The PDK used here is IHP SG13G2 with a modified .lib file: the timing, capacitance and power values were changed, while the .lef, .gds and wire RC files are unchanged. All results below are for the modified .lib, and differ from what the original PDK gives.

===== config.mk =====
export PLATFORM = ihp-sg13g2
export DESIGN_NAME = mips_multicycle_sequencer
export DESIGN_NICKNAME = d
export VERILOG_FILES = /design/src/rtl/mips_ctrl_pkg.sv /design/src/rtl/mips_decoder.sv /design/src/rtl/mips_multicycle_sequencer.sv
export SDC_FILE = /design/constraint.sdc
export NUM_CORES = 1
export LEC_CHECK = 0
export ABC_AREA = 1
export BUFFER_PORTS_ARGS = -buffer_cell sg13g2_buf_2
export CAP_MARGIN = 0
export CORE_MARGIN = 20
export CORE_UTILIZATION = 34
export CTS_CLUSTER_SIZE = 6
export DETAILED_ROUTE_END_ITERATION = 7
export GPL_ROUTABILITY_DRIVEN = 0
export LIB_FILES = /design/modified/sg13g2_stdcell_typ_1p20V_25C.lib
export SLEW_MARGIN = 20
export SYNTH_ARGS = -nofsm -noshare
export SYNTH_HDL_FRONTEND = slang
export SYNTH_SLANG_ARGS = --single-unit
export TNS_END_PERCENT = 10

===== constraint.sdc =====
create_clock -name clk -period 2.1 [get_ports clk]
set_clock_uncertainty 0.1 [all_clocks]
set_input_delay 0.105 -clock clk [delete_from_list [all_inputs] [get_ports clk]]
set_output_delay 0.105 -clock clk [all_outputs]
set_load 0.005 [all_outputs]

===== src/rtl/mips_ctrl_pkg.sv =====
// -----------------------------------------------------------------------------
// mips_ctrl_pkg
// Shared definitions for the multi-cycle MIPS sequencer:
//   - opcode / funct encodings of the supported instruction subset
//   - ALUcontrol codes driven to the Datapath
//   - sequencer state encoding and instruction classes
//   - decoded static control bundle
//   - jump target helper
// -----------------------------------------------------------------------------
package mips_ctrl_pkg;

    // Primary opcodes
    localparam logic [5:0] OP_RTYPE = 6'h00;
    localparam logic [5:0] OP_J     = 6'h02;
    localparam logic [5:0] OP_BEQ   = 6'h04;
    localparam logic [5:0] OP_ADDI  = 6'h08;
    localparam logic [5:0] OP_ADDIU = 6'h09;
    localparam logic [5:0] OP_ANDI  = 6'h0C;
    localparam logic [5:0] OP_ORI   = 6'h0D;
    localparam logic [5:0] OP_LW    = 6'h23;
    localparam logic [5:0] OP_SW    = 6'h2B;

    // R-type funct codes
    localparam logic [5:0] FN_SLL = 6'h00;
    localparam logic [5:0] FN_SRL = 6'h02;
    localparam logic [5:0] FN_ADD = 6'h20;
    localparam logic [5:0] FN_SUB = 6'h22;
    localparam logic [5:0] FN_AND = 6'h24;
    localparam logic [5:0] FN_OR  = 6'h25;
    localparam logic [5:0] FN_SLT = 6'h2A;

    // ALUcontrol codes
    localparam logic [2:0] ALU_ADD = 3'b000;
    localparam logic [2:0] ALU_SUB = 3'b001;
    localparam logic [2:0] ALU_AND = 3'b010;
    localparam logic [2:0] ALU_OR  = 3'b011;
    localparam logic [2:0] ALU_SLT = 3'b100;
    localparam logic [2:0] ALU_SLL = 3'b101;
    localparam logic [2:0] ALU_SRL = 3'b110;

    typedef enum logic [2:0] {
        ST_IDLE   = 3'd0,
        ST_FETCH  = 3'd1,
        ST_DECODE = 3'd2,
        ST_EXEC   = 3'd3,
        ST_MEM    = 3'd4,
        ST_WB     = 3'd5,
        ST_HALT   = 3'd6
    } state_e;

    // Instruction class decides the phase sequence after DECODE
    typedef enum logic [2:0] {
        CLS_ALU  = 3'd0,   // R-type and ALU-immediate: EXEC -> WB
        CLS_LW   = 3'd1,   // EXEC -> MEM -> WB
        CLS_SW   = 3'd2,   // EXEC -> MEM
        CLS_BEQ  = 3'd3,   // EXEC only
        CLS_J    = 3'd4,   // resolved in DECODE
        CLS_HALT = 3'd5,
        CLS_NONE = 3'd6    // unsupported encoding
    } iclass_e;

    // Static controls, constant for the life of one instruction
    typedef struct packed {
        logic       reg_dst;
        logic       alu_src;
        logic [2:0] alu_ctrl;
        logic       sign1;
        logic       sign2;
        logic       shift;
        logic       mem_to_reg;
    } ctrl_t;

    // j target: keep the PC region bits, word-align the 26-bit index
    function automatic logic [31:0] jump_target(input logic [3:0] pc_hi, input logic [25:0] index);
        return {pc_hi, index, 2'b00};
    endfunction

endpackage


===== src/rtl/mips_decoder.sv =====
// -----------------------------------------------------------------------------
// mips_decoder
// Combinational decode of opcode/funct into static Datapath controls, the
// instruction class that steers the sequencer, and a legal flag.
// Ports:
//   opcode_i  in  6   IR[31:26]
//   funct_i   in  6   IR[5:0]
//   ctrl_o    out     static control bundle (ctrl_t)
//   class_o   out     instruction class (iclass_e)
//   legal_o   out 1   0 for an unsupported opcode or R-type funct
// -----------------------------------------------------------------------------
module mips_decoder
    import mips_ctrl_pkg::*;
#(
    parameter logic [5:0] HALT_OPCODE = 6'h3F
) (
    input  logic [5:0] opcode_i,
    input  logic [5:0] funct_i,
    output ctrl_t      ctrl_o,
    output iclass_e    class_o,
    output logic       legal_o
);

    // Opcode/funct decode; every path starts from all-zero controls
    always_comb begin
        ctrl_o  = '0;
        class_o = CLS_NONE;
        legal_o = 1'b1;
        // The halt opcode is checked first so it wins over any overlapping encoding
        if (opcode_i == HALT_OPCODE) begin
            class_o = CLS_HALT;
        end else begin
            case (opcode_i)
                OP_RTYPE: begin
                    class_o        = CLS_ALU;
                    ctrl_o.reg_dst = 1'b1;
                    ctrl_o.alu_src = 1'b0;
                    ctrl_o.sign1   = 1'b0;
                    case (funct_i)
                        FN_ADD:  ctrl_o.alu_ctrl = ALU_ADD;
                        FN_SUB:  ctrl_o.alu_ctrl = ALU_SUB;
                        FN_AND:  ctrl_o.alu_ctrl = ALU_AND;
                        FN_OR:   ctrl_o.alu_ctrl = ALU_OR;
                        FN_SLT:  ctrl_o.alu_ctrl = ALU_SLT;
                        FN_SLL: begin
                            ctrl_o.alu_ctrl = ALU_SLL;
                            ctrl_o.shift    = 1'b1;
                        end
                        FN_SRL: begin
                            ctrl_o.alu_ctrl = ALU_SRL;
                            ctrl_o.shift    = 1'b1;
                        end
                        default: begin
                            class_o = CLS_NONE;
                            legal_o = 1'b0;
                        end
                    endcase
                end
                OP_ADDI, OP_ADDIU, OP_ANDI, OP_ORI: begin
                    class_o        = CLS_ALU;
                    ctrl_o.reg_dst = 1'b0;
                    ctrl_o.alu_src = 1'b1;
                    // addi traps on signed overflow, addiu does not; both sign-extend
                    ctrl_o.sign1   = (opcode_i == OP_ADDI) ? 1'b1 : 1'b0;
                    ctrl_o.sign2   = (opcode_i == OP_ADDI || opcode_i == OP_ADDIU) ? 1'b1 : 1'b0;
                    if (opcode_i == OP_ANDI) begin
                        ctrl_o.alu_ctrl = ALU_AND;
                    end else if (opcode_i == OP_ORI) begin
                        ctrl_o.alu_ctrl = ALU_OR;
                    end else begin
                        ctrl_o.alu_ctrl = ALU_ADD;
                    end
                end
                OP_LW: begin
                    class_o           = CLS_LW;
                    ctrl_o.alu_src    = 1'b1;
                    ctrl_o.alu_ctrl   = ALU_ADD;
                    ctrl_o.sign2      = 1'b1;
                    ctrl_o.mem_to_reg = 1'b1;
                end
                OP_SW: begin
                    class_o         = CLS_SW;
                    ctrl_o.alu_src  = 1'b1;
                    ctrl_o.alu_ctrl = ALU_ADD;
                    ctrl_o.sign2    = 1'b1;
                end
                OP_BEQ: begin
                    class_o         = CLS_BEQ;
                    ctrl_o.alu_src  = 1'b0;
                    ctrl_o.alu_ctrl = ALU_SUB;
                    ctrl_o.sign2    = 1'b1;
                end
                OP_J: begin
                    class_o = CLS_J;
                end
                default: begin
                    class_o = CLS_NONE;
                    legal_o = 1'b0;
                end
            endcase
        end
    end

endmodule


===== src/rtl/mips_multicycle_sequencer.sv =====
// -----------------------------------------------------------------------------
// mips_multicycle_sequencer
// Multi-cycle control FSM for the Harvard Datapath. Holds PC and IR, fetches
// from instruction memory, decodes, and sequences the Datapath controls.
// Ports:
//   clk, rst_n                 clock, async active-low reset
//   start                      leave IDLE (ignored elsewhere)
//   imem_addr / imem_rdata     instruction fetch (combinational read)
//   beq, extend                Datapath equal flag and sign-extended immediate
//   rs, rt, rd, shamt, immediate   IR fields
//   sign1, sign2, RegDst, ALUsrc, ALUcontrol, MemtoReg, shift  static controls
//   RegWrite, MemWrite, MemRead, oe   per-phase enables (registered)
//   pc, halted, illegal        debug PC, halt status, sticky illegal flag
// -----------------------------------------------------------------------------
module mips_multicycle_sequencer
    import mips_ctrl_pkg::*;
#(
    parameter logic [31:0] RESET_PC    = 32'h0000_0000,
    parameter logic [5:0]  HALT_OPCODE = 6'h3F
) (
    input  logic        clk,
    input  logic        rst_n,
    input  logic        start,
    output logic [31:0] imem_addr,
    input  logic [31:0] imem_rdata,
    input  logic        beq,
    input  logic [31:0] extend,
    output logic [4:0]  rs,
    output logic [4:0]  rt,
    output logic [4:0]  rd,
    output logic [4:0]  shamt,
    output logic [15:0] immediate,
    output logic        sign1,
    output logic        sign2,
    output logic        RegDst,
    output logic        RegWrite,
    output logic        ALUsrc,
    output logic        MemWrite,
    output logic        MemRead,
    output logic        MemtoReg,
    output logic        oe,
    output logic        shift,
    output logic [2:0]  ALUcontrol,
    output logic [31:0] pc,
    output logic        halted,
    output logic        illegal
);

    state_e      state_q;
    logic [31:0] pc_q;
    logic [31:0] ir_q;
    logic        regwrite_q;
    logic        memwrite_q;
    logic        memread_q;
    logic        oe_q;
    logic        halted_q;
    logic        illegal_q;

    ctrl_t       ctrl_s;
    iclass_e     class_s;
    logic        legal_s;

    mips_decoder #(
        .HALT_OPCODE (HALT_OPCODE)
    ) u_decoder (
        .opcode_i (ir_q[31:26]),
        .funct_i  (ir_q[5:0]),
        .ctrl_o   (ctrl_s),
        .class_o  (class_s),
        .legal_o  (legal_s)
    );

    // Sequencer FSM with PC/IR and registered per-phase enables.
    // Enables are set on the edge that enters their phase, so each is high for
    // exactly that phase and drops asynchronously with rst_n.
    always_ff @(posedge clk or negedge rst_n) begin
        if (!rst_n) begin
            state_q    <= ST_IDLE;
            pc_q       <= RESET_PC;
            ir_q       <= 32'h0000_0000;
            regwrite_q <= 1'b0;
            memwrite_q <= 1'b0;
            memread_q  <= 1'b0;
            oe_q       <= 1'b0;
            halted_q   <= 1'b0;
            illegal_q  <= 1'b0;
        end else begin
            regwrite_q <= 1'b0;
            memwrite_q <= 1'b0;
            memread_q  <= 1'b0;
            oe_q       <= 1'b0;
            case (state_q)
                ST_IDLE: begin
                    if (start) begin
                        state_q <= ST_FETCH;
                    end else begin
                        state_q <= ST_IDLE;
                    end
                end
                ST_FETCH: begin
                    ir_q    <= imem_rdata;
                    pc_q    <= pc_q + 32'd4;
                    state_q <= ST_DECODE;
                end
                ST_DECODE: begin
                    if (class_s == CLS_HALT) begin
                        halted_q <= 1'b1;
                        state_q  <= ST_HALT;
                    end else if (!legal_s) begin
                        halted_q  <= 1'b1;
                        illegal_q <= 1'b1;
                        state_q   <= ST_HALT;
                    end else if (class_s == CLS_J) begin
                        pc_q    <= jump_target(pc_q[31:28], ir_q[25:0]);
                        state_q <= ST_FETCH;
                    end else begin
                        state_q <= ST_EXEC;
                    end
                end
                ST_EXEC: begin
                    case (class_s)
                        CLS_BEQ: begin
                            // PC already points past the branch; offset comes from the Datapath
                            if (beq) begin
                                pc_q <= pc_q + (extend << 2);
                            end else begin
                                pc_q <= pc_q;
                            end
                            state_q <= ST_FETCH;
                        end
                        CLS_LW: begin
                            memread_q <= 1'b1;
                            oe_q      <= 1'b1;
                            state_q   <= ST_MEM;
                        end
                        CLS_SW: begin
                            memwrite_q <= 1'b1;
                            state_q    <= ST_MEM;
                        end
                        default: begin
                            regwrite_q <= 1'b1;
                            state_q    <= ST_WB;
                        end
                    endcase
                end
                ST_MEM: begin
                    if (class_s == CLS_LW) begin
                        regwrite_q <= 1'b1;
                        state_q    <= ST_WB;
                    end else begin
                        state_q <= ST_FETCH;
                    end
                end
                ST_WB: begin
                    state_q <= ST_FETCH;
                end
                ST_HALT: begin
                    state_q <= ST_HALT;
                end
                default: begin
                    state_q <= ST_IDLE;
                end
            endcase
        end
    end

    assign imem_addr  = pc_q;
    assign pc         = pc_q;

    assign rs         = ir_q[25:21];
    assign rt         = ir_q[20:16];
    assign rd         = ir_q[15:11];
    assign shamt      = ir_q[10:6];
    assign immediate  = ir_q[15:0];

    assign RegDst     = ctrl_s.reg_dst;
    assign ALUsrc     = ctrl_s.alu_src;
    assign ALUcontrol = ctrl_s.alu_ctrl;
    assign sign1      = ctrl_s.sign1;
    assign sign2      = ctrl_s.sign2;
    assign shift      = ctrl_s.shift;
    assign MemtoReg   = ctrl_s.mem_to_reg;

    assign RegWrite   = regwrite_q;
    assign MemWrite   = memwrite_q;
    assign MemRead    = memread_q;
    assign oe         = oe_q;
    assign halted     = halted_q;
    assign illegal    = illegal_q;

endmodule

===== ihp-sg13g2_excerpts/config.mk =====
# Excerpt of ihp-sg13g2/config.mk
# The design's config.mk overrides what is set with ?=.
export DONT_USE_CELLS += \
sg13g2_lgcp_1 \
sg13g2_sighold \
sg13g2_slgcp_1 \
sg13g2_dfrbp_2
export IO_PLACER_V ?= Metal2
export IO_PLACER_H ?= Metal3
export MIN_ROUTING_LAYER    ?= Metal2
export MAX_ROUTING_LAYER    ?= Metal5

===== ihp-sg13g2_excerpts/tech.lef =====
# Excerpt of ihp-sg13g2/lef/sg13g2_tech.lef
LAYER Metal1
  TYPE ROUTING ;
  DIRECTION HORIZONTAL ;
  PITCH 0.42 ;
  WIDTH 0.16 ;
END Metal1
LAYER Metal2
  TYPE ROUTING ;
  DIRECTION VERTICAL ;
  PITCH 0.48 ;
  WIDTH 0.20 ;
END Metal2
LAYER Metal3
  TYPE ROUTING ;
  DIRECTION HORIZONTAL ;
  PITCH 0.42 ;
  WIDTH 0.20 ;
END Metal3
LAYER Metal4
  TYPE ROUTING ;
  DIRECTION VERTICAL ;
  PITCH 0.48 ;
  WIDTH 0.20 ;
END Metal4
LAYER Metal5
  TYPE ROUTING ;
  DIRECTION HORIZONTAL ;
  PITCH 0.42 ;
  WIDTH 0.20 ;
END Metal5
# Excerpt of ihp-sg13g2/lef/sg13g2_stdcell.lef
SITE CoreSite
  CLASS CORE ;
  SIZE 0.48 BY 3.78 ;
END CoreSite

===== ihp-sg13g2_excerpts/setRC.tcl =====
# Excerpt of ihp-sg13g2/setRC.tcl
# kohm/um and pF/um, for estimates until the routed wires are extracted.
set_layer_rc -layer Metal2 -resistance 2.53519E-03 -capacitance 1.69121E-04
set_layer_rc -layer Metal3 -resistance 1.54329E-03 -capacitance 1.82832E-04
set_layer_rc -layer Metal4 -resistance 6.31424E-04 -capacitance 1.66454E-04
set_layer_rc -layer Metal5 -resistance 6.84051E-04 -capacitance 8.57431E-05
set_wire_rc -signal -resistance 2.07259E-03 -capacitance 1.73072E-04
set_wire_rc -clock -resistance 2.48603E-03 -capacitance 1.44812E-04

===== ihp-sg13g2_excerpts/modified/cells.lib =====
/* modified .lib (not the original values) */
/* Excerpt of the modified library that the flow read. It holds, for a selection of cell families,
   the type with the most total area after synthesis (run 1). It also covers part of the worst setup
   path after layout (run 1). Some of that path's arcs have their delay table, with only the index
   points near the path's slews and loads. The other tables are samples, cut to their first index
   points. Other cells, attributes and tables are omitted. */
/* /design/modified/sg13g2_stdcell_typ_1p20V_25C.lib (modified) */
library (sg13g2_stdcell_typ_1p20V_25C) {
  delay_model : table_lookup;
  capacitive_load_unit (1,pf);
  leakage_power_unit : "1pW";
  time_unit : "1ns";
  voltage_unit : "1V";
  nom_voltage : 1.2;
  power_lut_template (POWER_7x7ds1) {
    variable_1 : input_transition_time;
    variable_2 : total_output_net_capacitance;
  }
  lu_table_template (TIMING_DELAY_7x7ds1) {
    variable_1 : input_net_transition;
    variable_2 : total_output_net_capacitance;
  }
  power_lut_template (passive_POWER_7x1ds1) {
    variable_1 : input_transition_time;
  }
  cell (sg13g2_a21o_1) {
    area : 12.7008;
    cell_leakage_power : 169.377;
    pin (X) {
      direction : "output";
      function : "((A1*A2)+B1)";
      timing () {
        related_pin : "A1";
        timing_sense : positive_unate;
        timing_type : combinational;
        cell_rise (TIMING_DELAY_7x7ds1) {
          index_1 ("0.0186, 0.0966");
          index_2 ("0.001, 0.0234");
          values ( \
            "0.064615, 0.121168", \
            "0.0933144, 0.149967" \
          );
        }
      }
    }
    pin (A1) {
      direction : "input";
      capacitance : 0.00301651;
    }
    pin (A2) {
      direction : "input";
      capacitance : 0.00311615;
    }
    pin (B1) {
      direction : "input";
      capacitance : 0.00292111;
    }
  }
  cell (sg13g2_and3_1) {
    area : 12.7008;
    cell_leakage_power : 146.662;
    pin (X) {
      direction : "output";
      function : "(A*B*C)";
      timing () {
        related_pin : "A";
        timing_sense : positive_unate;
        timing_type : combinational;
        cell_rise (TIMING_DELAY_7x7ds1) {
          index_1 ("0.0186, 0.0966");
          index_2 ("0.001, 0.0234, 0.039");
          values ( \
            "0.0800114, 0.147302, 0.186429", \
            "0.108313, 0.176058, 0.215441" \
          );
        }
      }
    }
    pin (A) {
      direction : "input";
      capacitance : 0.00304286;
    }
    pin (B) {
      direction : "input";
      capacitance : 0.00301729;
    }
    pin (C) {
      direction : "input";
      capacitance : 0.00302698;
    }
  }
  cell (sg13g2_buf_1) {
    area : 7.2576;
    cell_leakage_power : 72.8092;
    pin (X) {
      direction : "output";
      function : "A";
    }
    pin (A) {
      direction : "input";
      capacitance : 0.00196915;
    }
  }
  cell (sg13g2_buf_2) {
    area : 9.072;
    pin (X) {
      direction : "output";
      function : "A";
      timing () {
        related_pin : "A";
        timing_sense : positive_unate;
        timing_type : combinational;
        cell_rise (TIMING_DELAY_7x7ds1) {
          index_1 ("0.0186, 0.0966");
          index_2 ("0.001, 0.0468");
          values ( \
            "0.0571897, 0.128726", \
            "0.0953786, 0.168017" \
          );
        }
      }
    }
    pin (A) {
      direction : "input";
      capacitance : 0.00227876;
    }
  }
  cell (sg13g2_dfrbpq_1) {
    area : 48.9888;
    cell_leakage_power : 296.099;
    pin (Q) {
      direction : "output";
      function : "IQ";
      timing () {
        related_pin : "CLK";
        timing_sense : non_unate;
        timing_type : rising_edge;
        cell_rise (TIMING_DELAY_7x7ds1) {
          index_1 ("0.0186, 0.0966");
          index_2 ("0.0234, 0.039");
          values ( \
            "0.210478, 0.251628", \
            "0.246717, 0.287977" \
          );
        }
      }
    }
    pin (CLK) {
      direction : "input";
      capacitance : 0.00304665;
      internal_power () {
        rise_power (passive_POWER_7x1ds1) {
          index_1 ("0.0186, 0.0966");
          values ( \
            "0.0118201, 0.0114067" \
          );
        }
      }
    }
    pin (D) {
      direction : "input";
      capacitance : 0.00156158;
    }
    pin (RESET_B) {
      direction : "input";
      capacitance : 0.00559533;
    }
    ff (IQ,IQN) {
      clear : "RESET_B'";
      clocked_on : "CLK";
      next_state : "D";
    }
  }
  cell (sg13g2_inv_1) {
    area : 5.4432;
    cell_leakage_power : 39.692;
    pin (Y) {
      direction : "output";
      function : "!(A)";
      timing () {
        related_pin : "A";
        timing_sense : negative_unate;
        timing_type : combinational;
        cell_rise (TIMING_DELAY_7x7ds1) {
          index_1 ("0.0186, 0.0966");
          index_2 ("0.001, 0.0234");
          values ( \
            "0.0133671, 0.055183", \
            "0.0258917, 0.0827964" \
          );
        }
      }
      internal_power () {
        related_pin : "A";
        rise_power (POWER_7x7ds1) {
          index_1 ("0.0186, 0.0966, 0.174");
          index_2 ("0.001, 0.0234");
          values ( \
            "0.00104768, 0.00134725", \
            "0.00104736, 0.00118049", \
            "0.00117397, 0.00114205" \
          );
        }
      }
    }
    pin (A) {
      direction : "input";
      capacitance : 0.00321154;
    }
  }
  cell (sg13g2_mux2_1) {
    area : 18.144;
    cell_leakage_power : 179.827;
    pin (X) {
      direction : "output";
      function : "(!S*A0)+(S*A1)";
      timing () {
        related_pin : "A0";
        timing_sense : positive_unate;
        timing_type : combinational;
        cell_rise (TIMING_DELAY_7x7ds1) {
          index_1 ("0.0186, 0.0966");
          index_2 ("0.001, 0.0234");
          values ( \
            "0.0660981, 0.125182", \
            "0.0958103, 0.155173" \
          );
        }
      }
    }
    pin (A0) {
      direction : "input";
      capacitance : 0.00272494;
    }
    pin (A1) {
      direction : "input";
      capacitance : 0.00282692;
    }
    pin (S) {
      direction : "input";
      capacitance : 0.0049493;
    }
  }
  cell (sg13g2_nand2_1) {
    area : 7.2576;
    cell_leakage_power : 92.62;
    pin (Y) {
      direction : "output";
      function : "!(A*B)";
      timing () {
        related_pin : "A";
        timing_sense : negative_unate;
        timing_type : combinational;
        cell_rise (TIMING_DELAY_7x7ds1) {
          index_1 ("0.0186, 0.0966");
          index_2 ("0.001, 0.0234");
          values ( \
            "0.0136308, 0.0521162", \
            "0.0262234, 0.0777078" \
          );
        }
      }
    }
    pin (A) {
      direction : "input";
      capacitance : 0.00277049;
    }
    pin (B) {
      direction : "input";
      capacitance : 0.002859;
    }
  }
  cell (sg13g2_nand3_1) {
    area : 9.072;
    pin (Y) {
      direction : "output";
      function : "!(A*B*C)";
      timing () {
        related_pin : "A";
        timing_sense : negative_unate;
        timing_type : combinational;
        cell_fall (TIMING_DELAY_7x7ds1) {
          index_1 ("0.0186, 0.0966, 0.174");
          index_2 ("0.001, 0.0234");
          values ( \
            "0.0263578, 0.108146", \
            "0.0416524, 0.130249", \
            "0.0513799, 0.151397" \
          );
        }
      }
    }
    pin (A) {
      direction : "input";
      capacitance : 0.00276458;
    }
    pin (B) {
      direction : "input";
      capacitance : 0.00288911;
    }
    pin (C) {
      direction : "input";
      capacitance : 0.00286;
    }
  }
  cell (sg13g2_nor2_1) {
    area : 7.2576;
    cell_leakage_power : 97.0205;
    pin (Y) {
      direction : "output";
      function : "!(A+B)";
      timing () {
        related_pin : "A";
        timing_sense : negative_unate;
        timing_type : combinational;
        cell_rise (TIMING_DELAY_7x7ds1) {
          index_1 ("0.0186, 0.0966");
          index_2 ("0.001, 0.0234");
          values ( \
            "0.0352362, 0.14525", \
            "0.0551129, 0.171394" \
          );
        }
      }
    }
    pin (A) {
      direction : "input";
      capacitance : 0.00261498;
    }
    pin (B) {
      direction : "input";
      capacitance : 0.00251039;
    }
  }
  cell (sg13g2_o21ai_1) {
    area : 9.072;
    cell_leakage_power : 74.7176;
    pin (Y) {
      direction : "output";
      function : "!((A1+A2)*B1)";
      timing () {
        related_pin : "A1";
        timing_sense : negative_unate;
        timing_type : combinational;
        cell_rise (TIMING_DELAY_7x7ds1) {
          index_1 ("0.0186, 0.0966");
          index_2 ("0.001, 0.0234, 0.039");
          values ( \
            "0.0487943, 0.163248, 0.241618", \
            "0.0696043, 0.186903, 0.265481" \
          );
        }
      }
      internal_power () {
        related_pin : "B1";
        rise_power (POWER_7x7ds1) {
          index_1 ("0.0186, 0.0966, 0.174");
          index_2 ("0.001, 0.0234");
          values ( \
            "0.00186423, 0.00242956", \
            "0.00169541, 0.00216974", \
            "0.00185863, 0.00201051" \
          );
        }
      }
    }
    pin (A1) {
      direction : "input";
      capacitance : 0.00313554;
    }
    pin (A2) {
      direction : "input";
      capacitance : 0.00310676;
    }
    pin (B1) {
      direction : "input";
      capacitance : 0.00298496;
    }
  }
  cell (sg13g2_or2_1) {
    area : 9.072;
    cell_leakage_power : 122.938;
    pin (X) {
      direction : "output";
      function : "(A+B)";
      timing () {
        related_pin : "A";
        timing_sense : positive_unate;
        timing_type : combinational;
        cell_rise (TIMING_DELAY_7x7ds1) {
          index_1 ("0.0186, 0.0966");
          index_2 ("0.001, 0.0234, 0.039");
          values ( \
            "0.0546757, 0.118671, 0.160801", \
            "0.0907245, 0.155227, 0.197409" \
          );
        }
      }
    }
    pin (A) {
      direction : "input";
      capacitance : 0.00195031;
    }
    pin (B) {
      direction : "input";
      capacitance : 0.00181472;
    }
  }
  cell (sg13g2_tielo) {
    area : 7.2576;
    cell_leakage_power : 64.7898;
    pin (L_LO) {
      direction : "output";
      function : "0";
    }
  }
  cell (sg13g2_xnor2_1) {
    area : 14.5152;
    pin (Y) {
      direction : "output";
      function : "!(A^B)";
      timing () {
        related_pin : "B";
        timing_sense : non_unate;
        timing_type : combinational;
        cell_rise (TIMING_DELAY_7x7ds1) {
          index_1 ("0.0186, 0.0966");
          index_2 ("0.001, 0.0234");
          values ( \
            "0.0334694, 0.127949", \
            "0.0535618, 0.153518" \
          );
        }
      }
    }
    pin (A) {
      direction : "input";
      capacitance : 0.00500339;
    }
    pin (B) {
      direction : "input";
      capacitance : 0.0045286;
    }
  }
  cell (sg13g2_xor2_1) {
    area : 14.5152;
    cell_leakage_power : 171.88;
    pin (X) {
      direction : "output";
      function : "(A^B)";
    }
    pin (A) {
      direction : "input";
      capacitance : 0.00511329;
    }
    pin (B) {
      direction : "input";
      capacitance : 0.00457069;
    }
  }
}

(results with the modified .lib)
Cells and area after synthesis (run 1), for the excerpt's cell types
{ "synth_cells_by_type": {"columns": ["cell", "n", "total_area_um2"], "rows": [
  ["dfrbpq_1", 70, 3429.2],
  ["o21ai_1", 95, 861.8],
  ["inv_1", 119, 647.7],
  ["buf_1", 84, 609.6],
  ["nand2_1", 72, 522.5],
  ["mux2_1", 22, 399.2],
  ["nand3_1", 42, 381.0],
  ["a21o_1", 25, 317.5],
  ["xor2_1", 17, 246.8],
  ["nor2_1", 33, 239.5],
  ["xnor2_1", 11, 159.7],
  ["buf_2", 6, 54.4],
  ["and3_1", 1, 12.7],
  ["or2_1", 1, 9.1],
  ["tielo", 1, 7.3],
  ["types not in the excerpt (17)", 107, 1190.2],
  ["total", 706, 9088.3]
]} }

Slew, load and delay along the final worst setup path (run 1)
With extracted wires. A load is pins plus wire; the timer also models wire resistance, so a delay can differ from the table's value at that load.
{ "layout_launch": {"kind": "reg-to-reg", "launch_clock_arrival_ns": 0.2837} }
{ "layout_arcs": {"columns": ["cell", "pins", "edge_in_out", "wire_delay_in_ns", "in_slew_ns", "load_cap_pF", "cell_delay_ns"], "rows": [
  ["dfrbpq_1", "CLK to Q", "rise to rise", 0.0000, 0.0277, 0.0260, 0.2214],
  ["nand3_1", "B to Y", "rise to fall", 0.0002, 0.1056, 0.0529, 0.2412],
  ["inv_8", "A to Y", "fall to rise", 0.0010, 0.2671, 0.0417, 0.0477],
  ["buf_2", "A to X", "rise to rise", 0.0002, 0.0411, 0.0437, 0.1348],
  ["nand2_1", "A to Y", "rise to fall", 0.0002, 0.0997, 0.0051, 0.0444],
  ["xnor2_1", "B to Y", "fall to rise", 0.0000, 0.0320, 0.0093, 0.0724],
  ["nand3_1", "B to Y", "rise to fall", 0.0001, 0.0756, 0.0086, 0.0722],
  ["nand3_1", "A to Y", "fall to rise", 0.0001, 0.0585, 0.0094, 0.0391],
  ["nand3_1", "A to Y", "rise to fall", 0.0001, 0.0366, 0.0074, 0.0536],
  ["nand2_2", "A to Y", "fall to rise", 0.0001, 0.0551, 0.0084, 0.0249],
  ["nand3_1", "A to Y", "rise to fall", 0.0001, 0.0198, 0.0072, 0.0494],
  ["nand2_2", "A to Y", "fall to rise", 0.0001, 0.0515, 0.0079, 0.0238],
  ["[... 10 more ...]", null, null, null, null, null, null],
  ["nand2_1", "A to Y", "rise to fall", 0.0001, 0.0194, 0.0068, 0.0327],
  ["nand2_2", "A to Y", "fall to rise", 0.0001, 0.0304, 0.0132, 0.0250],
  ["nand2_2", "A to Y", "rise to fall", 0.0001, 0.0233, 0.0122, 0.0324],
  ["nand3_1", "A to Y", "fall to rise", 0.0001, 0.0301, 0.0069, 0.0279],
  ["nand3_1", "A to Y", "rise to fall", 0.0001, 0.0297, 0.0068, 0.0499],
  ["nand2_2", "A to Y", "fall to rise", 0.0001, 0.0515, 0.0076, 0.0236],
  ["nand2_1", "A to Y", "rise to fall", 0.0001, 0.0186, 0.0031, 0.0235],
  ["nand2_1", "A to Y", "fall to rise", 0.0000, 0.0198, 0.0032, 0.0177],
  ["nand2_1", "A to Y", "rise to fall", 0.0000, 0.0182, 0.0057, 0.0299],
  ["nand2_2", "A to Y", "fall to rise", 0.0000, 0.0257, 0.0036, 0.0156],
  ["nand2_1", "A to Y", "rise to fall", 0.0000, 0.0180, 0.0040, 0.0256],
  ["inv_1", "A to Y", "fall to rise", 0.0000, 0.0205, 0.0038, 0.0189]
]} }
{ "layout_capture": {"t_arrival_ns": 1.9213, "required_ns": 2.1832, "path_slack_ns": 0.2619} }

(results with the modified .lib)
==> key figures, run 1 <==
Outcome
  • Outcome: complete, but fails checks
  • Failing checks: fanout limit

Detailed routing
  • Detailed-route via count: 4703
  • Drt pass-1 iters: 4
  • Via density: 5.25
  • Post-DR wirelength/cell: 24.2 µm
  • Final wirelength: 21700 µm
  • Remaining DRCs: 0
  • Metal3 Wirelength: 9500 µm
  • Initial DRC Count: 222
  • Final ANT Viol Nets: 0
  • DRT Metal2 WL: 11800 µm
  • Metal4 WL: 294 µm

Worst setup path
  • Critical R2R Launch: state_q[1]
  • Worst setup path class: flop to flop
  • Crit path DAT: 1920 ps
  • CP max stage cell: nand3_1
  • Max incr delay on CP: 240 ps
  • R2r endpoint: imem_addr[31]
  • Flop2flop setup slack: 260 ps
  • Critical Path End: imem_addr[31]
  • CP Capture Type: flop
  • Type of origin of the critical path: flop
  • Worst Path Max Fanout: 8
  • CP most frequent cell: nand2_2
  • Crit. Startpoint: state_q[1]
  • Reg2Reg Depth: 33
  • Worst EP required: 2180 ps

Floorplanning
  • IO Pins: 183
  • Std-Cell Rows: 42
  • # Taps: 0
  • Starting density of the core: 35.1%
  • Die height: 203 µm
  • Die width: 203 µm
  • Total core area: 25900 µm²
  • Die Area: 41400 µm²

Finish
  • Most common cell after layout, fill and taps aside: buf_2
  • Nets: 956
  • Fillers: 1616
  • Final std cells w/o fill: 896
  • Commonest cells after routing, fill and taps aside: 179 x buf_2, 129 x inv_1, 95 x o21ai_1, 72 x nand2_1, 70 x dfrbpq_1
  • Share of cells above drive strength 1: 25.7%
  • Multi-input logic area: 4120 µm²
  • Diodes inserted: 0
  • Sequential cell area: 3430 µm²
  • P&R area growth vs syn: 27.5%

Clock network
  • H-tree levels: 4
  • Clock slew at reported path FFs: 30 ps
  • CTS tree: built
  • Post-CTS Setup Inserts: 0
  • Post-CTS Resized: 0
  • TritonCTS Buffers: 17
  • CTS Sinks: 70
  • CTS Buffer Depth: 2
  • Clock root buffer: buf_8
  • Worst-skew pair later-pin latency: 290 ps
  • Post-CTS Hold Fix Bufs: 37

Worst hold path
  • Min-Delay Path Class: primary input to flop
  • Min-Delay Startpoint: beq
  • Worst hold stages: 9

Timing
  • RSZ-0062 raised after global routing: false
  • Slew Viols, Final: 0
  • Final Hold Viols: 0
  • Max-fanout violation count: 1
  • Setup tns final: 0 ps
  • Min Tclk post-route: 1840 ps
  • Slew HR: 88.7%
  • Crit share post-route: 87.5%
  • Fmax: 544 MHz
  • # setup viols final: 0
  • Worst-Margin Slew: 284 ps

Power and ir drop
  • Cell Pwr Density: 628 nW/µm²
  • Combinational group share of total power: 38.2%
  • Sequential power share: 44.4%
  • P_int: 4.80 mW
  • Clock power share: 17.4%
  • P_sw: 2.47 mW
  • Switching Fraction: 34.0%
  • Peak supply drop: 12.0 mV
  • Leakage power: 1020 nW

Global routing
  • Initial antenna violation count: 0
  • Grt total ovfl: 0
  • Gr usage total: 7.08%
  • Largest net degree at the start of global routing: 17
  • Vias in the first global route: 5010
  • First-pass GRT wire length: 33200 µm

Synthesis
  • Post-Syn Area: 9090 µm²
  • Post-Syn Area per Cell: 12.9 µm²
  • Synth unique cells: 32
  • Yosys reg bits: 70
  • Main combinational cell family by area after synthesis: simple AND/OR/NAND/NOR gates
  • Mux contribution to synthesized area: 4.39%
  • Compound-gate portion of the synthesized area: 14.6%
  • Syn Inst Count: 706
  • Seq/Total Area, Yosys: 37.7%
  • Post-synthesis xor/xnor area fraction: 4.47%
  • Yosys warning count: 1
  • Simple-gate share of the synthesized area: 21.9%

Placed design
  • HPWL after DPL: 17500 µm
  • Cells after DPL: 832
  • Port bufs: 176

Run
  • # Max-Cap Violations: 0
==> power by group through the flow <==
stage / registers (mW) / clock network, mW / logic (mW)
after global routing: 3.31 / 1.36 / 3.21
after global placement: 3.24 / 0 / 2.76
after CTS: 3.25 / 1.29 / 2.83
after floorplan: 3.12 / 0 / 2.00
after detailed placement: 3.26 / 0 / 2.78
final: 3.23 / 1.26 / 2.78
==> metrics by stage <==
step	worst slack [ps]	util, %	area [µm²]	power [mW]	hold WS, ps
2_1_floorplan	497	-	9110	5.13	97.2
3_3_place_gp	264	39.3	10200	6.00	135
3_5_place_dp	243	39.3	10200	6.04	136
4_1_cts	238	44.7	11600	7.37	9.94
5_1_grt	68.7	44.7	11600	7.87	18.9
6_report	262	44.7	11600	7.27	28.1
==> synth_stat cells (all sizes together) <==
| library cell | count | area, µm² |
|---|---|---|
| nor2 | 34 | 250 |
| o21ai | 95 | 862 |
| nor4 | 2 | 21.8 |
| nand3b | 1 | 12.7 |
| nor2b | 5 | 45.4 |
| nand2b | 11 | 105 |
| tielo | 1 | 7.26 |
| mux2 | 22 | 399 |
| nor3 | 25 | 227 |
| nand2 | 102 | 849 |
| or2 | 1 | 9.07 |
| inv | 121 | 673 |
| and3 | 1 | 12.7 |
| a21o | 25 | 318 |
| xor2 | 17 | 247 |
| nand3 | 42 | 381 |
| nand4 | 7 | 76.2 |
| dfrbpq | 70 | 3430 |
| a221oi | 1 | 14.5 |
| a21oi | 13 | 118 |
| a22oi | 1 | 10.8 |
| buf | 98 | 860 |
| xnor2 | 11 | 160 |
==> flip-flops by register name (all words and copies together), names as in the netlist <==
register,flops
ir_q,32
imem_addr,30
state_q,3
MemWrite,1
RegWrite,1
halted,1
illegal,1
oe,1
==> worst min-delay path by stage <==
stage | to | slack, ps
2_1_floorplan | MemWrite | 100
6_report | imem_addr[31] | 30
5_1_grt | imem_addr[28] | 20
3_5_place_dp | halted | 140
4_1_cts | imem_addr[31] | 10
3_3_place_gp | halted | 140
==> routing by layer <==
layer   vias to the layer above  track usage (%)  part of all wire (%)
Metal5                        -                0                  0.32
Metal4                        2            0.234                   1.4
Metal3                       39             11.4                    44
Metal2                     2064             17.3                    55
Metal1                     2598                -                     -
==> logic make-up (layout without fill, tap and decap cells) <==
group / after synthesis / after routing
simple gates: 231 / 231
buf+inv: 219 / 406
compound gates: 135 / 135
flops: 70 / 70
xor+xnor: 28 / 28
mux: 22 / 22
other cells: 1 / 4
==> critical path, delay by kind of cell (launching register included) <==
kind / cells / cell delay, ps
XOR/XNOR: 1 / 70
AND/OR/NAND/NOR: 29 / 1120
flip-flops: 1 / 220
buffers and inverters: 3 / 200
==> cell type report <==
| cell class | count | area share, % |
|---|---|---|
| multi-input cells | 416 | 35.5 |
| flip-flops and latches | 70 | 29.6 |
| repair buffers | 258 | 21.9 |
| clock buffers | 17 | 6.47 |
| inverters | 121 | 5.81 |
| clock inverters | 10 | 0.470 |
| tie cells | 4 | 0.251 |
No activity file was read; power rests on OpenSTA's default activity.
==> run 2: changes to the inputs <==
--- a/config.mk
+++ b/config.mk
@@ -9,11 +9,12 @@
 export BUFFER_PORTS_ARGS = -buffer_cell sg13g2_buf_2
 export CAP_MARGIN = 0
 export CORE_MARGIN = 20
-export CORE_UTILIZATION = 34
+export CORE_UTILIZATION = 53
 export CTS_CLUSTER_SIZE = 6
 export DETAILED_ROUTE_END_ITERATION = 7
 export GPL_ROUTABILITY_DRIVEN = 0
 export LIB_FILES = /design/modified/sg13g2_stdcell_typ_1p20V_25C.lib
+export PLACE_DENSITY = 0.82
 export SLEW_MARGIN = 20
 export SYNTH_ARGS = -nofsm -noshare
 export SYNTH_HDL_FRONTEND = slang
(results with the modified .lib)
==> run 2 against run 1 <==
  * The run still ends with fanout limit unresolved
  * Critical endpoint is now imem_addr[30]
  * Sequential share of layout area increased by 0.59 points
  * Via count is 7.8% higher
  * Combinational power rose by 3%
  * Flip-flop and latch count unchanged
  * Sequential power about the same
  * Global-route usage rose by 2.9 points
  * First-iteration DRC count rose by 36%
  * Total power shrank 5.4%
  * Maximum frequency decreased by 0.12%
  * Routed wire length rose by 0.17%
  * Critical path type unchanged
==> key figures, run 2 (synthesis results as in run 1) <==
Finish
  • Fillers: 805 (was 1616)
  • Final std cells w/o fill: 907 (was 896)
  • Share of cells above drive strength 1: 25.2% (was 25.7%)
  • Diodes inserted: 0 (unchanged)
  • Sequential cell area: 3430 µm² (unchanged)
  • Multi-input logic area: 4120 µm² (unchanged)
  • Commonest cells after routing, fill and taps aside: 178 x buf_2, 129 x inv_1, 95 x o21ai_1, 72 x nand2_1, 70 x dfrbpq_1 (was 179 x buf_2, 129 x inv_1, 95 x o21ai_1, 72 x nand2_1, 70 x dfrbpq_1)
  • P&R area growth vs syn: 25.0% (was 27.5%)
  • Core Util, Final: 69.8% (was 44.7%)
  • Final instance area: 11400 µm² (was 11600 µm²)
  • Max reg flops: 32 (unchanged)
  • Most common cell after layout, fill and taps aside: buf_2 (unchanged)
  • Largest reg by FF count: ir_q (unchanged)
  • Nets: 967 (was 956)

Detailed routing
  • Detailed-route via count: 5070 (was 4703)
  • Final ANT Viol Nets: 0 (unchanged)
  • Via density: 5.59 (was 5.25)
  • Post-DR wirelength/cell: 23.9 µm (was 24.2 µm)
  • Final wirelength: 21700 µm (about the same)
  • Initial DRC Count: 303 (was 222)
  • Remaining DRCs: 0 (unchanged)
  • Drt pass-1 iters: 4 (unchanged)

Power and ir drop
  • Final Power: 6.88 mW (was 7.27 mW)
  • Leakage power: 372 nW (was 1020 nW)
  • Cell Pwr Density: 606 nW/µm² (was 628 nW/µm²)
  • Peak supply drop: 9.41 mV (was 12.0 mV)

Placed design
  • Worst slack at placement: 151 ps (was 243 ps)
  • DP Area: 10200 µm² (about the same)
  • HPWL after DPL: 17100 µm (was 17500 µm)
  • Cells after DPL: 834 (was 832)
  • Port bufs: 176 (unchanged)

Worst setup path
  • Crit path DAT: 1960 ps (was 1920 ps)
  • CP most frequent cell: nand2_2 (unchanged)
  • CP Capture Type: flop (unchanged)
  • Worst Path Max Fanout: 7 (was 8)
  • Gate family responsible for the most delay along the worst path: simple AND/OR/NAND/NOR gates (unchanged)
  • Type of origin of the critical path: flop (unchanged)
  • Worst setup path class: flop to flop (unchanged)
  • Max incr delay on CP: 190 ps (was 240 ps)
  • CP max stage cell: dfrbpq_1 (was nand3_1)
  • Buffer and inverter count on the worst path: 4 (was 3)
  • Crit. Startpoint: state_q[2] (was state_q[1])
  • Worst EP required: 2220 ps (was 2180 ps)
  • Critical R2R Launch: state_q[2] (was state_q[1])

Timing
  • Slew Viols, Final: 0 (unchanged)
  • RSZ-0062 raised after global routing: false (unchanged)
  • Smallest setup slack after layout: 260 ps (was 262 ps)
  • Setup tns final: 0 ps (unchanged)
  • WHS: 18.3 ps (was 28.1 ps)
  • Worst-Margin Slew: 332 ps (was 284 ps)
  • Min Tclk post-route: 1840 ps (about the same)
  • Crit share post-route: 87.6% (was 87.5%)
  • # setup viols final: 0 (unchanged)
  • Fmax: 543 MHz (was 544 MHz)
  • Max-fanout violation count: 1 (unchanged)
  • Final Hold Viols: 0 (unchanged)
  • Slew HR: 86.7% (was 88.7%)

Floorplanning
  • # Taps: 0 (unchanged)
  • Starting density of the core: 55.8% (was 35.1%)
  • Std-Cell Rows: 33 (was 42)
  • IO Pins: 183 (unchanged)
  • Die height: 171 µm (was 203 µm)
  • Die Area: 29200 µm² (was 41400 µm²)
  • Die width: 171 µm (was 203 µm)
  • Total core area: 16300 µm² (was 25900 µm²)

Clock network
  • Clock root buffer: buf_4 (was buf_8)
  • Worst-skew pair later-pin latency: 320 ps (was 290 ps)
  • Post-CTS Resized: 0 (unchanged)
  • H-tree levels: 4 (unchanged)
  • CTS Buffer Depth: 2 (unchanged)
  • Clock slew at reported path FFs: 30 ps (about the same)
  • CTS Sinks: 70 (unchanged)
  • CTS tree: built (unchanged)
  • TritonCTS Buffers: 17 (unchanged)

Outcome
  • Outcome: complete, but fails checks (unchanged)
  • Failing checks: fanout limit (unchanged)

Global routing
  • Grt total ovfl: 0 (unchanged)
  • Initial antenna violation count: 0 (unchanged)
  • Gr usage total: 10.0% (was 7.08%)
  • First-pass GRT wire length: 33100 µm (was 33200 µm)
  • Largest net degree at the start of global routing: 17 (unchanged)
  • Vias in the first global route: 4971 (was 5010)

Worst hold path
  • Min-Delay Startpoint: extend[2] (was beq)
  • Min-Delay Path Class: primary input to flop (unchanged)

Run
  • # Max-Cap Violations: 0 (unchanged)
[run 2: changes by cell type in the layout (fill, tap and decap cells not counted), sizes merged]
cell / before / now
dlygate4sd3: 37 / 43
buf: 238 / 243
[run 2: what timing repair did]
action	in CTS	in global routing
hold endpoints to repair	41	0
hold buffers	43	0
setup buffers	0	3
endpoints found under the setup margin	0	4
[run 2: worst paths after layout]
path | end | depth (start not counted) | slack [ps]
max | imem_addr[30] | 34 | 260
max reg2reg | imem_addr[30] | 34 | 260
max in group asynchronous | illegal | 3 | 1400
min in group asynchronous | imem_addr[20] | 2 | 90
min | imem_addr[5] | 6 | 20
min reg2reg | halted | 1 | 140
[run 2: area by class of cell]
class | count | area share [%]
multi-input combinational | 416 | 36.3
sequential | 70 | 30.2
timing repair buffer | 269 | 23.5
inverter | 121 | 5.92
clock buffer | 17 | 3.45
clock inverter | 10 | 0.479
tie | 4 | 0.256
[run 2: worst register-to-register path: cells and delay by family, from the launching register on]
| kind | cells | stage delay (ps) |
|---|---|---|
| XOR/XNOR | 1 | 70 |
| AND/OR/NAND/NOR | 27 | 1010 |
| AO/OA/AOI/OAI | 2 | 100 |
| buffers and inverters | 4 | 250 |
| flip-flops | 1 | 190 |
[run 2: routing by layer]
layer | global-route usage, % | wire [µm]
Metal4 | 0.126 | 871
Metal2 | 27.4 | 12200
Metal3 | 14.0 | 8600
Metal5 | 0 | 0
[run 2: power breakdown]
part | internal [mW] | switching, mW
sequential | 2.87 | 0.351
clock | 0.399 | 0.397
combinational | 1.15 | 1.71
==> run 3: changes to the inputs <==
--- a/config.mk
+++ b/config.mk
@@ -6,7 +6,7 @@
 export NUM_CORES = 1
 export LEC_CHECK = 0
 export ABC_AREA = 1
-export BUFFER_PORTS_ARGS = -buffer_cell sg13g2_buf_2
+export BUFFER_PORTS_ARGS = -buffer_cell sg13g2_buf_4
 export CAP_MARGIN = 0
 export CORE_MARGIN = 20
 export CORE_UTILIZATION = 53
@@ -15,7 +15,8 @@
 export GPL_ROUTABILITY_DRIVEN = 0
 export LIB_FILES = /design/modified/sg13g2_stdcell_typ_1p20V_25C.lib
 export PLACE_DENSITY = 0.82
-export SLEW_MARGIN = 20
+export REMOVE_ABC_BUFFERS = 1
+export SLEW_MARGIN = 15
 export SYNTH_ARGS = -nofsm -noshare
 export SYNTH_HDL_FRONTEND = slang
 export SYNTH_SLANG_ARGS = --single-unit
(results with the modified .lib)
==> run 3 against run 2 <==
  * The run still ends with fanout limit unresolved
  * Largest cell class unchanged
  * Clock-buffer cell count stayed put
  * Cell area increased by 8.2%
  * Highest routed layer unchanged
  * Utilization grew 5.7 points
  * Non-clock buffer count is 2 lower
  * Maximum frequency down 4.2%
  * Setup slack got worse by 81 ps
  * Critical path depth up 1
  * Sequential power up 2%
  * Register-to-register slack got worse by 80 ps
  * Die area stayed put
  * Sequential share of layout area shrank 2.3 points
==> key figures, run 3 (synthesis results as in run 1) <==
Timing
  • Slew Viols, Final: 0 (unchanged)
  • Fmax: 520 MHz (was 543 MHz)
  • Setup tns final: 0 ps (unchanged)
  • Crit share post-route: 91.5% (was 87.6%)
  • Worst-Margin Slew: 268 ps (was 332 ps)
  • Min Tclk post-route: 1920 ps (was 1840 ps)
  • Final Hold Viols: 0 (unchanged)
  • Smallest setup slack after layout: 179 ps (was 260 ps)
  • RSZ-0062 raised after global routing: false (unchanged)
  • WHS: 23.2 ps (was 18.3 ps)
  • # setup viols final: 0 (unchanged)
  • Slew HR: 89.3% (was 86.7%)
  • Max-fanout violation count: 1 (unchanged)

Worst setup path
  • Max incr delay on CP: 210 ps (was 190 ps)
  • Gate family responsible for the most delay along the worst path: simple AND/OR/NAND/NOR gates (unchanged)
  • CP max stage cell: dfrbpq_1 (unchanged)
  • Worst Path Max Fanout: 7 (unchanged)
  • Worst EP required: 2220 ps (about the same)
  • CP most frequent cell: nand2_2 (unchanged)
  • Type of origin of the critical path: flop (unchanged)
  • Worst setup path class: flop to flop (unchanged)
  • Buffer and inverter count on the worst path: 5 (was 4)
  • Crit path DAT: 2040 ps (was 1960 ps)
  • CP Capture Type: flop (unchanged)

Global routing
  • Initial antenna violation count: 0 (unchanged)
  • Gr usage total: 10.3% (was 10.0%)
  • First-pass GRT wire length: 33900 µm (was 33100 µm)
  • Largest net degree at the start of global routing: 17 (unchanged)
  • Vias in the first global route: 4911 (was 4971)
  • Grt total ovfl: 0 (unchanged)

Clock network
  • Post-CTS Resized: 0 (unchanged)
  • CTS Sinks: 70 (unchanged)
  • Worst-skew pair later-pin latency: 320 ps (about the same)
  • CTS tree: built (unchanged)
  • TritonCTS Buffers: 17 (unchanged)
  • H-tree levels: 4 (unchanged)
  • Clock root buffer: buf_4 (unchanged)
  • CTS Buffer Depth: 2 (unchanged)
  • Clock slew at reported path FFs: 40 ps (was 30 ps)

Power and ir drop
  • Leakage power: 340 nW (was 372 nW)
  • Cell Pwr Density: 586 nW/µm² (was 606 nW/µm²)
  • Peak supply drop: 7.66 mV (was 9.41 mV)

Detailed routing
  • Final wirelength: 22700 µm (was 21700 µm)
  • Remaining DRCs: 0 (unchanged)
  • Detailed-route via count: 5117 (was 5070)
  • Drt pass-1 iters: 5 (was 4)
  • Final ANT Viol Nets: 0 (unchanged)
  • Post-DR wirelength/cell: 25.1 µm (was 23.9 µm)
  • Initial DRC Count: 327 (was 303)
  • Via density: 5.65 (was 5.59)

Finish
  • Nets: 965 (was 967)
  • Share of cells above drive strength 1: 25.4% (was 25.2%)
  • Fillers: 685 (was 805)
  • Most common cell after layout, fill and taps aside: buf_4 (was buf_2)
  • Core Util, Final: 75.5% (was 69.8%)
  • P&R area growth vs syn: 35.3% (was 25.0%)
  • Diodes inserted: 0 (unchanged)
  • Max reg flops: 32 (unchanged)
  • Commonest cells after routing, fill and taps aside: 177 x buf_4, 129 x inv_1, 95 x o21ai_1, 72 x nand2_1, 70 x dfrbpq_1 (was 178 x buf_2, 129 x inv_1, 95 x o21ai_1, 72 x nand2_1, 70 x dfrbpq_1)
  • Largest reg by FF count: ir_q (unchanged)

Worst hold path
  • Min-Delay Path Class: primary input to flop (unchanged)

Floorplanning
  • Std-Cell Rows: 33 (unchanged)
  • Die width: 171 µm (unchanged)
  • # Taps: 0 (unchanged)
  • Die Area: 29200 µm² (unchanged)
  • IO Pins: 183 (unchanged)
  • Total core area: 16300 µm² (unchanged)
  • Die height: 171 µm (unchanged)
  • Starting density of the core: 55.8% (unchanged)

Placed design
  • Worst slack at placement: 130 ps (was 151 ps)
  • HPWL after DPL: 18100 µm (was 17100 µm)
  • Port bufs: 176 (unchanged)

Run
  • # Max-Cap Violations: 0 (unchanged)

Outcome
  • Outcome: complete, but fails checks (unchanged)
  • Failing checks: fanout limit (unchanged)
[run 3: changes by cell type in the layout (fill, tap and decap cells not counted)]
cell and change:
buf_2 -175, dlygate4sd3_1 -1, buf_1 -2, buf_4 +176
[run 3: worst paths after layout]
kind | depth (start not counted) | slack, ps | to | start
worst max-delay path | 35 | 180 | imem_addr[31] | state_q[2]
worst min register to register | 1 | 170 | halted | halted
min in group asynchronous | 2 | 280 | oe | rst_n
worst max register to register | 35 | 180 | imem_addr[31] | state_q[2]
max in group asynchronous | 4 | 1040 | imem_addr[6] | rst_n
worst min-delay path | 7 | 20 | imem_addr[28] | extend[26]
[run 3: power by group]
group          switching (mW)  internal (mW)
Combinational            1.74           1.41
Sequential              0.394           2.87
Clock                   0.393          0.399
Total                    2.52           4.69
[run 3: tightest hold or removal path: cells and delay by family]
family                 cells  cell delay, ps
AOI/OAI and AO/OA          2             110
buffers and inverters      2              90
and+or+nand+nor            3             120
[run 3: metal layers]
| layer | GRT usage (%) | vias to the layer above | wire [µm] |
|---|---|---|---|
| Metal4 | 0 | 0 | 1130 |
| Metal3 | 14.4 | 205 | 9070 |
| Metal2 | 28.5 | 2289 | 12500 |
| Metal5 | 0 | - | 0 |
| Metal1 | - | 2623 | - |
[run 3: stage by stage]
| step | std cells | instance area [µm²] | power [mW] |
|---|---|---|---|
| 3_5_place_dp | 832 | 11100 | 6.35 |
| 6_report | 905 | 12300 | 7.21 |
| 4_1_cts | 901 | 12300 | 7.19 |
| 2_1_floorplan | 611 | 8250 | 4.88 |
| 5_1_grt | 905 | 12300 | 7.67 |
| 3_3_place_gp | 832 | 11100 | 6.20 |
[run 3: timing repair]
item                                    CTS  global route
hold buffers                             42             0
hold endpoints to repair                 41             0
setup buffers                             0             4
endpoints found under the setup margin    0             5
[run 3: layout make-up]
type | count | area (µm²) | share of cell area [%]
Multi-Input combinational cell | 416 | 4120 | 33.5
Timing Repair Buffer | 267 | 3600 | 29.3
Sequential cell | 70 | 3430 | 27.9
Inverter | 121 | 673 | 5.47
Clock buffer | 17 | 392 | 3.19
Clock inverter | 10 | 54.4 | 0.443
Tie cell | 4 | 29.0 | 0.236
